==> src/rtl/cpu_sequencer.sv <==
// cpu_sequencer: multi-cycle fetch/decode/execute controller for the 16-bit CPU.
// Fetches instructions over a RAM req/ack handshake into an instruction
// register, owns the 8-bit PC, and sequences register-file / ALU / RAM controls.
//
// Ports:
//   clk, rst            - clock (rising edge), asynchronous active-high reset
//   start               - one-cycle pulse, starts execution from PC_RESET (IDLE/HALT only)
//   ram_req, ram_addr   - RAM read request and address (address stable while requesting)
//   ram_ack, ram_rdata  - RAM read data valid strobe and data
//   alu_code            - ALU operation select
//   reg_read, reg_write - register file read / write enables
//   wb_sel              - writeback source: 0 ALU result, 1 load_data
//   reg1, reg2          - destination/first source and second source register
//   load_data           - RAM data captured for LOAD writeback
//   branch_check        - ALU compare result for the branch in EXEC
//   pc, ir              - program counter and instruction register
//   halted, fault       - halt flag; fault code 00 none, 01 illegal opcode, 10 RAM timeout
//   retired             - retired instruction count (wraps)
module cpu_sequencer #(
  parameter logic [7:0]  PC_RESET    = 8'h00,
  parameter int unsigned ACK_TIMEOUT = 16
) (
  input  logic        clk,
  input  logic        rst,
  input  logic        start,
  output logic        ram_req,
  output logic [7:0]  ram_addr,
  input  logic        ram_ack,
  input  logic [15:0] ram_rdata,
  output logic [3:0]  alu_code,
  output logic        reg_read,
  output logic        reg_write,
  output logic        wb_sel,
  output logic [1:0]  reg1,
  output logic [1:0]  reg2,
  output logic [15:0] load_data,
  input  logic        branch_check,
  output logic [7:0]  pc,
  output logic [15:0] ir,
  output logic        halted,
  output logic [1:0]  fault,
  output logic [15:0] retired
);

  localparam int unsigned TW = $clog2(ACK_TIMEOUT + 1);

  localparam logic [3:0] OP_ADD  = 4'b0000;
  localparam logic [3:0] OP_SUB  = 4'b0100;
  localparam logic [3:0] OP_LOAD = 4'b1000;
  localparam logic [3:0] OP_JUMP = 4'b1100;

  localparam logic [3:0] ALU_ADD = 4'b1000;
  localparam logic [3:0] ALU_SUB = 4'b0100;

  localparam logic [1:0] FAULT_NONE    = 2'b00;
  localparam logic [1:0] FAULT_ILLEGAL = 2'b01;
  localparam logic [1:0] FAULT_TIMEOUT = 2'b10;

  typedef enum logic [2:0] {
    S_IDLE, S_FETCH, S_DECODE, S_EXEC, S_MEM, S_WB, S_HALT
  } state_t;

  state_t state, state_next;

  logic [TW-1:0] tcnt;
  logic          tcnt_last;

  logic [3:0] opcode;
  logic [1:0] rs1, rs2;
  logic [7:0] adr;
  logic       op_alu, op_branch;

  // Internal datapath strobes produced by the FSM decode
  logic fetch_done, mem_done, retire, pc_load, restart, set_illegal, set_timeout;

  assign opcode    = ir[15:12];
  assign rs1       = ir[11:10];
  assign rs2       = ir[9:8];
  assign adr       = ir[7:0];
  assign op_alu    = (opcode == OP_ADD) || (opcode == OP_SUB);
  assign op_branch = (opcode[3:2] == 2'b11) && (opcode[1:0] != 2'b00);
  // Last request cycle allowed before a missing ack becomes a fault
  assign tcnt_last = (tcnt == TW'(ACK_TIMEOUT - 1));

  // State register
  always_ff @(posedge clk or posedge rst) begin
    if (rst) state <= S_IDLE;
    else     state <= state_next;
  end

  // Next-state and Moore control decode
  always_comb begin
    state_next  = state;
    ram_req     = 1'b0;
    ram_addr    = 8'h00;
    alu_code    = 4'h0;
    reg_read    = 1'b0;
    reg_write   = 1'b0;
    wb_sel      = 1'b0;
    reg1        = 2'b00;
    reg2        = 2'b00;
    halted      = 1'b0;
    fetch_done  = 1'b0;
    mem_done    = 1'b0;
    retire      = 1'b0;
    pc_load     = 1'b0;
    restart     = 1'b0;
    set_illegal = 1'b0;
    set_timeout = 1'b0;
    case (state)
      S_IDLE: begin
        if (start) begin
          restart    = 1'b1;
          state_next = S_FETCH;
        end
      end
      S_FETCH: begin
        ram_req  = 1'b1;
        ram_addr = pc;
        // Ack on the final allowed cycle still completes the fetch
        if (ram_ack) begin
          fetch_done = 1'b1;
          state_next = S_DECODE;
        end else if (tcnt_last) begin
          set_timeout = 1'b1;
          state_next  = S_HALT;
        end
      end
      S_DECODE: begin
        if (op_alu || op_branch) begin
          state_next = S_EXEC;
        end else if (opcode == OP_LOAD) begin
          state_next = S_MEM;
        end else if (opcode == OP_JUMP) begin
          pc_load    = 1'b1;
          retire     = 1'b1;
          state_next = S_FETCH;
        end else begin
          set_illegal = 1'b1;
          state_next  = S_HALT;
        end
      end
      S_EXEC: begin
        reg_read   = 1'b1;
        reg1       = rs1;
        reg2       = rs2;
        retire     = 1'b1;
        state_next = S_FETCH;
        if (op_branch) begin
          alu_code = opcode;
          pc_load  = branch_check;
        end else begin
          alu_code  = (opcode == OP_SUB) ? ALU_SUB : ALU_ADD;
          reg_write = 1'b1;
        end
      end
      S_MEM: begin
        ram_req  = 1'b1;
        ram_addr = adr;
        if (ram_ack) begin
          mem_done   = 1'b1;
          state_next = S_WB;
        end else if (tcnt_last) begin
          set_timeout = 1'b1;
          state_next  = S_HALT;
        end
      end
      S_WB: begin
        reg_write  = 1'b1;
        wb_sel     = 1'b1;
        reg1       = rs1;
        retire     = 1'b1;
        state_next = S_FETCH;
      end
      S_HALT: begin
        halted = 1'b1;
        if (start) begin
          restart    = 1'b1;
          state_next = S_FETCH;
        end
      end
      default: state_next = S_IDLE;
    endcase
  end

  // PC, IR, load data, retire count, fault code and ack timeout counter
  always_ff @(posedge clk or posedge rst) begin
    if (rst) begin
      pc        <= PC_RESET;
      ir        <= 16'h0000;
      load_data <= 16'h0000;
      retired   <= 16'h0000;
      fault     <= FAULT_NONE;
      tcnt      <= '0;
    end else begin
      if (restart)         pc <= PC_RESET;
      else if (fetch_done) pc <= pc + 8'd1;
      else if (pc_load)    pc <= adr;

      if (fetch_done) ir        <= ram_rdata;
      if (mem_done)   load_data <= ram_rdata;

      if (restart)     retired <= 16'h0000;
      else if (retire) retired <= retired + 16'd1;

      if (restart)          fault <= FAULT_NONE;
      else if (set_illegal) fault <= FAULT_ILLEGAL;
      else if (set_timeout) fault <= FAULT_TIMEOUT;

      // Request states are always separated by a non-request state, so
      // clearing outside a pending request equals clearing on entry.
      if (ram_req && !ram_ack) tcnt <= tcnt + TW'(1);
      else                     tcnt <= '0;
    end
  end

endmodule

==> config.mk <==
export PLATFORM = ihp-sg13g2
export DESIGN_NAME = cpu_sequencer
export DESIGN_NICKNAME = d
export VERILOG_FILES = /design/src/rtl/cpu_sequencer.sv
export SDC_FILE = /design/constraint.sdc
export NUM_CORES = 1
export LEC_CHECK = 0
export ABC_CLOCK_PERIOD_IN_PS = 2140
export BUFFER_PORTS_ARGS = -buffer_cell sg13g2_buf_2
export CAP_MARGIN = 20
export CELL_PAD_IN_SITES_DETAIL_PLACEMENT = 1
export CELL_PAD_IN_SITES_GLOBAL_PLACEMENT = 1
export CORE_MARGIN = 22
export CORE_UTILIZATION = 38
export CTS_BUF_LIST = sg13g2_buf_16
export DETAILED_ROUTE_END_ITERATION = 10
export GPL_ROUTABILITY_DRIVEN = 1
export GPL_TIMING_DRIVEN = 0
export PLACE_DENSITY_LB_ADDON = 0.1
export SKIP_CTS_REPAIR_TIMING = 1
export SLEW_MARGIN = 20
export SYNTH_ARGS = -nofsm -noshare
export SYNTH_HDL_FRONTEND = slang
export SYNTH_SLANG_ARGS = --single-unit
==> constraint.sdc <==
create_clock -name clk -period 2.14 [get_ports clk]
set_clock_uncertainty 0.05 [all_clocks]
set_input_delay 0.642 -clock clk [delete_from_list [all_inputs] [get_ports clk]]
set_output_delay 0.642 -clock clk [all_outputs]
set_load 0.02 [all_outputs]
==> impl_results.md, run 1 <==
* Status: finished, violations left
* Failing checks: fanout limit
* TritonCTS clock tree: built
* Syn Area/Cell at about 18 µm²
* Initial antenna violation count at 0
* Die Wd at between 150 and 200 µm
* Reg2Reg Setup Slack at ~350 ps
* # Taps at 0
* Hold crit path type: reg2reg
* Most common cell after layout, fill and taps aside: buf_2
* Total track usage at 0.0708
* Vias in the first global route at ~3,200
* Total Neg Setup Slack at 0 ps
* Violation count after the first detailed-routing iteration at around 110
* Pins over their fanout limit at 1
* Cell Area, Synth at about 0.006 mm²
* DRC Markers at 0
* Max-cap viol count at 0
* Yosys warnings at 1
* Worst Min Path Start: tcnt[4]
* Crit start category: flop
* Fin. max-slew vios at 0
* Reg2reg end: retired[7]
* Total number of vias at just under 3,000
* Final setup viols at 0
* Critical path arrival at 1320 ps
* Total wire length after detailed routing at around 15,000 µm
* Final Worst Setup Slack at 125 ps
* Worst Path Required at 1450 ps
* Detailed placement HPWL at around 12,000 µm
* Tcrit/Tclk final at 0.942
* Clock latency at the later pin of the worst-skew pair at approximately 220 ps
* Place WS at roughly 80 ps
* Total power at just under 6 mW
* Final ANT Viol Nets at 0
* Hold Vio Cnt, Final at 0
* Largest net degree at the start of global routing at 17
* Core Region at between 0.015 and 0.02 mm²
* Port bufs at 99
* Post-synthesis sequential area ratio at 0.541
* Top FF cell, synth: dfrbpq_1
* Layout Nets at 491
* CTS HTree Levels at 4
* Synth unique cells at 30
* GRT Residual Overflow at 0
* CP Capture Type: output port
* Placed cells at 452
* RR Startpoint: ir[15]
* Worst-path clk slew at 20 ps
* Metal3 GRT Util at 0.113
* Total Die Area at around 0.029 mm²
* Hold path endpoint: tcnt[4]
* Post-synthesis cell count at 327
* Area added between synthesis and finish at 32.5%
* Most frequent cells in the layout: 107 x buf_2, 66 x dfrbpq_1, 32 x nor2_1, 32 x mux2_1, 30 x buf_1
* I/O pins at 100
* Pre-antenna DRT Iters at 4
* Avg WL per Cell at between 30 and 40 µm
* Syn nets at 348
* GRT Metal2 Usage at 0.177
* Worst IR Drop VDD at roughly 17 mV
* Worst R2R Path Depth at 8
* Diode count at 0
* CTS max path bufs at 2
* Die Y at between 150 and 200 µm
* Initial Utilization at 0.394
* Number of CTS-inserted buffers at 17
* Post-layout min period at 2020 ps
* Leakage power at between 400 and 500 nW
* Synth Register Bits at 66
* GRT busiest layer: Metal2
* CP Max Fanout at 8
* Headroom to the max-slew limit at 0.803
* Layout Cells excl Fill at between 400 and 500
* Metal4 usage at 0.000791
* Share of layout cells above drive strength 1 at 0.272
* PwrDens at roughly 750 mW/mm²
* # rows at 32
* WHS Path Cells at 2
* Root Buffer: buf_16
* Least-Margin Pin Slew at about 490 ps
* WS Path Type: reg2out
* Drt via density at 6.05
* Clock Sink Count at 66
* First-pass GRT wire length at ~22,000 µm
* Placer Congestion at about 0.54
* Fmax achieved at about 500 MHz
[layer usage]
metal | up-vias | wire, µm
Metal5 | - | 0
Metal3 | 24 | 6610
Metal1 | 1515 | -
Metal2 | 1379 | 7780
Metal4 | 0 | 190
[power breakdown]
group | switching (mW) | internal, mW
Sequential | 0.239 | 2.28
Combinational | 1.01 | 0.770
Clock | 0.473 | 1.16
Total | 1.72 | 4.21
[cell usage after synthesis (all sizes together) (4+ instances only)]
library cell,number,area (µm²)
nand4,5,54.4
nand3,11,99.8
nor2b,5,45.4
or3,7,88.9
o21ai,22,200
and2,15,138
mux2,32,581
a22oi,17,184
a21oi,23,209
inv,13,70.8
xnor2,5,72.6
buf,16,158
nand2b,8,72.6
nand2,15,112
dfrbpq,66,3230
nor2,33,243
xor2,4,58.1
nor4,5,54.4
nand3b,7,88.9
nor3,5,45.4
[through the flow]
step	instance area [µm²]	hold slack [ps]	utilization
3_5_place_dp	7060	240	0.466
3_3_place_gp	6870	235	0.453
5_1_grt	7920	274	0.522
2_1_floorplan	5970	226	-
4_1_cts	7910	247	0.522
6_report	7920	247	0.522
[area by class of cell]
type / instances / area (µm²)
buffer: 15 / 151
clock buffer: 17 / 771
clock inverter: 14 / 76.2
fill: 1023 / 7240
inverter: 13 / 70.8
multi-input combinational: 232 / 2510
sequential: 66 / 3230
timing repair buffer: 125 / 1100
[critical path, stage by stage (launching register included)]
cell and delay (ps):
dfrbpq_1 210, buf_2 110, buf_1 170, buf_1 170
buf_1 230, a21oi_1 110, buf_2 120
[registers in the layout, summed over array words and instances, names as in the netlist]
signal and count:
fault 2, load_data 16, state 3, tcnt 5
ir 16, retired 16, pc 8
[cells by family (layout without fill, tap and decap cells)]
family,Yosys count,count (layout),synth area share
simple gates,124,124,0.191
compound gates,67,67,0.110
flops,66,66,0.541
mux,32,32,0.0972
buf+inv,29,184,0.0383
xor+xnor,9,9,0.0219
[worst max-delay path by stage]
stage	depth (start not counted)	slack [ps]	from	to
CTS	8	-80	state[2]	ram_addr[3]
floorplan	1	90	rst	fault[0]
global route	6	-0.2	state[1]	ram_req
global placement	2	-480	rst	ir[9]
detailed placement	8	80	ram_ack	ir[4]
finish	6	120	state[1]	ram_req
Power figures use the tool's default switching activity.
==> run 2, diff against run 1 <==
ABC_CLOCK_PERIOD_IN_PS = 1950   (was 2140)
CORE_UTILIZATION = 42   (was 38)
clock period = 1.95 ns   (was 2.14 ns; I/O delays follow)
==> run 2 against run 1 <==
  * The flow still finishes with violations (fanout limit)
  * Register-to-register slack worse by 190 ps
  * Cell count up 0.21%
  * Combinational power up 10%
  * Sequential power up 10%
  * Sequential share of layout area down 0.093 points
  * Critical path depth up 2
  * Critical endpoint is now ram_addr[4]
  * Largest power group unchanged
==> impl_results.md, run 2 (same netlist as run 1, synthesis figures left out) <==
* Root Buffer: buf_16
* Violation count after the first detailed-routing iteration at about 110
* Post-layout min period at ~1800 ps
* Hold Vio Cnt, Final at 0
* Cells along the critical path: buf_1 -> buf_2 -> nor2b_2 -> buf_2 -> buf_4 -> a22oi_1 -> nor2_1 -> buf_2
* Hold slack at roughly 250 ps
* Headroom to the max-slew limit at 0.832
* Fmax achieved at roughly 550 MHz
* Hold crit path type: reg2reg
* Metal4 WL at ~140 µm
* Slowest cell on crit path: dfrbpq_1
* Die Y at between 150 and 200 µm
* Placer Congestion at between 0.5 and 0.6
* GRT Residual Overflow at 0
* Share of layout cells above drive strength 1 at 0.277
* First-pass GRT wire length at 22,400 µm
* Layout Nets at a little under 500
* Max-cap viol count at 0
* Port bufs at 99
* Most used cell along the critical path: buf_2
* Fin. max-slew vios at 0
* DRC Markers at 0
* Total Die Area at ~0.027 mm²
* P_int at ~4.6 mW
* Pins over their fanout limit at 1
* Place WS at -66.6 ps
* Area added between synthesis and finish at 32.8%
* CTS max path bufs at 2
* Most frequent cells in the layout: 108 x buf_2, 66 x dfrbpq_1, 32 x nor2_1, 32 x mux2_1, 29 x buf_1
* CTS HTree Levels at 4
* Total number of vias at 2,934
* Number of CTS-inserted buffers at 17
* # rows at 31
* PwrDens at 822 mW/mm²
* Total Neg Setup Slack at 0 ps
* Crit start category: flop
* Tcrit/Tclk final at 0.939
* Placed instance area at approximately 0.0071 mm²
* TritonCTS clock tree: built
* Pre-antenna DRT Iters at 4
* Gate power share at 0.300
* Vias in the first global route at ~3,200
* Leakage power at 387 nW
* Clock power share at 0.273
* Worst-path clk slew at roughly 20 ps
* Switch Pwr at ~1.9 mW
* Status: finished, violations left
* WL Metal2 at just over 8000 µm
* Critical path arrival at between 1000 and 1500 ps
* CP max stage delay at about 210 ps
* Worst Path Required at between 1000 and 1500 ps
* Metal3 wire len at between 6000 and 7000 µm
* WS Path Type: reg2out
* # Taps at 0
* Drt via density at 6.07
* Final Worst Setup Slack at between 100 and 150 ps
* I/O pins at 100
* Least-Margin Pin Slew at between 400 and 500 ps
* Part of the power in registers at 0.426
* Final instance area at 0.00793 mm²
* Most common cell after layout, fill and taps aside: buf_2
* Net Sw Frac at 0.289
* Final setup viols at 0
* Largest net degree at the start of global routing at 17
* Initial Utilization at 0.428
* Clock latency at the later pin of the worst-skew pair at between 200 and 250 ps
* Clock Sink Count at 66
* Detailed placement HPWL at about 12,000 µm
* Avg WL per Cell at a little over 30 µm
* Total power at 6.52 mW
* Total track usage at 0.0776
* Worst IR Drop VDD at between 10 and 15 mV
* Biggest regs: ir (16), load_data (16), retired (16)
* Final ANT Viol Nets at 0
* CP Max Fanout at 8
* Core Region at approximately 0.014 mm²
* Initial antenna violation count at 0
* CP Capture Type: output port
* Diode count at 0
* Die Wd at between 150 and 200 µm
* Failing checks: fanout limit
* Total wire length after detailed routing at between 10,000 and 15,000 µm
[run 2: changes by cell type in the layout (fill, tap and decap cells not counted), sizes merged]
cell,before,now
buf,157,158
[run 2: power by group through the flow]
stage	Sequential (mW)	Combinational [mW]	Clock, mW
finish	2.78	1.96	1.78
global route	2.83	2.13	1.87
CTS	2.79	1.96	1.80
detailed placement	2.79	1.95	0
global placement	2.79	1.85	0
floorplan	2.96	0.939	0
[run 2: worst max-delay path, delay by kind of cell, from the launching register on]
| family | cells | cell delay, ps |
|---|---|---|
| flip-flops | 1 | 210 |
| AND/OR/NAND/NOR | 2 | 140 |
| buffers and inverters | 5 | 570 |
| AO/OA/AOI/OAI | 1 | 60 |
[run 2: final cells by class]
class                   instances  area, µm²
clock buffers                  17        771
clock inverters                14       76.2
plain buffers                  16        160
flip-flops and latches         66       3230
fillers                       910       6010
repair buffers                125       1110
multi-input cells             232       2510
inverters                      13       72.6
[run 2: per-stage QoR]
step / cells / util
detailed placement: 452 / 0.506
CTS: 483 / 0.567
floorplan: 327 / -
global route: 483 / 0.569
global placement: 426 / 0.493
finish: 483 / 0.569
[run 2: routing by layer]
| layer | vias to the layer above | share of wire | GRT usage |
|---|---|---|---|
| Metal1 | 1512 | - | - |
| Metal2 | 1384 | 0.55 | 0.200 |
| Metal3 | 32 | 0.44 | 0.120 |
| Metal4 | 6 | 0.0091 | 0 |
| Metal5 | - | 0.0012 | 0 |
[run 2: final timing paths]
kind	start	to	slack, ps	depth (start not counted)
worst max-delay path	state[2]	ram_addr[4]	120	8
worst min-delay path	tcnt[4]	tcnt[4]	250	2
worst max register to register	ir[15]	retired[7]	160	8
worst min register to register	tcnt[4]	tcnt[4]	250	2
max in group asynchronous	rst	load_data[6]	390	6
min in group asynchronous	rst	tcnt[1]	900	4
==> run 3, diff against run 2 <==
ABC_CLOCK_PERIOD_IN_PS = 2100   (was 1950)
REMOVE_ABC_BUFFERS = 1   (was unset)
clock period = 2.1 ns   (was 1.95 ns; I/O delays follow)
==> run 3 against run 2 <==
  * The run still ends with fanout limit unresolved
  * Utilization fell by 0.49 points
  * First-iteration DRC count rose by 22%
  * Clock power fell by 7%
  * Wire length rose by 1.5%
  * Clock-buffer cell count did not move
  * Sequential cell count did not move
  * Critical path type unchanged
  * Highest routed layer unchanged
==> impl_results.md, run 3 (same netlist as run 1, synthesis figures left out) <==
* Placed cells at between 400 and 500
* Drt via density at about 6.2
* CP top delay family: simple AND/OR/NAND/NOR gates
* RR Startpoint: state[0]
* Headroom to the max-slew limit at 0.829
* WL Metal2 at around 8400 µm
* DRC Markers at 0
* Core Region at 0.0139 mm²
* Critical path arrival at approximately 1300 ps
* Max-cap viol count at 0
* Die Wd at 163 µm
* Final core occ at 0.564
* Area added between synthesis and finish at 31.7%
* Final ANT Viol Nets at 0
* Avg WL per Cell at about 31 µm
* Port bufs at 99
* CP Max Fanout at 8
* Root Buffer: buf_16
* First-pass GRT wire length at 22,900 µm
* Biggest regs: ir (16), load_data (16), retired (16)
* Status: finished, violations left
* Violation count after the first detailed-routing iteration at roughly 130
* WS Path Type: reg2out
* Fin. max-slew vios at 0
* Total number of vias at 2,959
* Sequential cell area at ~0.0032 mm²
* CTS HTree Levels at 4
* Most common cell after layout, fill and taps aside: buf_2
* Metal4 WL at 347 µm
* Slowest cell on crit path: and2_2
* # rows at 31
* GRT Residual Overflow at 0
* Crit start category: flop
* CP Capture Type: output port
* TritonCTS clock tree: built
* Layout Nets at between 400 and 500
* # Taps at 0
* Worst Path Required at 1420 ps
* Metal3 wire len at around 6300 µm
* Initial antenna violation count at 0
* I/O pins at 100
* Layout Cells excl Fill at 476
* Share of layout cells above drive strength 1 at 0.273
* Leakage power at ~390 nW
* Crit path buf inv count at 4
* Worst-path clk slew at ~20 ps
* Hold slack at approximately 260 ps
* Highest Signal Layer: Metal5
* Clock latency at the later pin of the worst-skew pair at 210 ps
* Number of CTS-inserted buffers at 17
* PwrDens at 766 mW/mm²
* Largest net degree at the start of global routing at 17
* Hold Vio Cnt, Final at 0
* Total wire length after detailed routing at about 15,000 µm
* Vias in the first global route at approximately 3,200
* Fmax achieved at 498 MHz
* Worst IR Drop VDD at 7.72 mV
* Fillers at between 900 and 1,000
* Diode count at 0
* CP max stage delay at roughly 180 ps
* Worst Min Path Start: tcnt[4]
* Most frequent cells in the layout: 103 x buf_2, 66 x dfrbpq_1, 32 x nor2_1, 32 x mux2_1, 28 x buf_1
* Failing checks: fanout limit
* Clock Sink Count at 66
* Hold crit path type: reg2reg
* Post-layout min period at 2010 ps
* Cells along the critical path: buf_1 -> buf_8 -> buf_4 -> nor2b_2 -> and2_2 -> and4_1 -> buf_2
* Detailed placement HPWL at about 11,000 µm
* Least-Margin Pin Slew at approximately 430 ps
* Final setup viols at 0
* Pins over their fanout limit at 1
* Die Y at around 160 µm
* RSZ-0062 raised after global routing: false
* Pre-antenna DRT Iters at 4
* CTS max path bufs at 2
* Placer Congestion at between 0.5 and 0.6
* Tcrit/Tclk final at 0.957
* Critical Path Start: state[1]
* Total track usage at 0.0781
* Total power at 6.03 mW
* Area taken by multi-input logic gates at 0.00252 mm²
* Total Die Area at 0.0267 mm²
* Initial Utilization at 0.428
==> run 3: area by class of cell <==
type                       instances  area share
sequential                        66       0.411
multi-input combinational        232       0.321
timing repair buffer             134       0.151
clock buffer                      17      0.0980
clock inverter                    14     0.00969
inverter                          13     0.00900
==> run 3: where the power goes <==
| group | internal, mW | switching, mW |
|---|---|---|
| sequential | 2.32 | 0.240 |
| clock | 1.19 | 0.473 |
| combinational | 0.770 | 1.03 |
| total | 4.28 | 1.75 |
==> run 3: final timing paths <==
path,to,slack [ps],depth (start not counted)
min in group asynchronous,retired[9],720,3
min reg2reg,tcnt[4],260,2
max in group asynchronous,load_data[4],530,6
max,alu_code[1],90,7
min,tcnt[4],260,2
max reg2reg,pc[2],170,10
==> run 3: per-layer routing <==
metal   global-route usage  up-vias
Metal1                   -     1497
Metal2               0.209     1415
Metal3               0.112       45
Metal4             0.00329        2
Metal5                   0        -
==> run 3: through the flow <==
step	setup WS, ps	setup TNS [ps]	area (µm²)
floorplan	57.8	0	5820
CTS	-214	-2280	7810
detailed placement	-72.8	-86.6	6960
global route	10.6	0	7870
global placement	-517	-37960	6710
finish	90.7	0	7870
==> run 3: tightest hold or removal path, stage by stage (launching register included) <==
cell and delay [ps]:
dfrbpq_1 170, nand2_1 40, a21oi_1 60
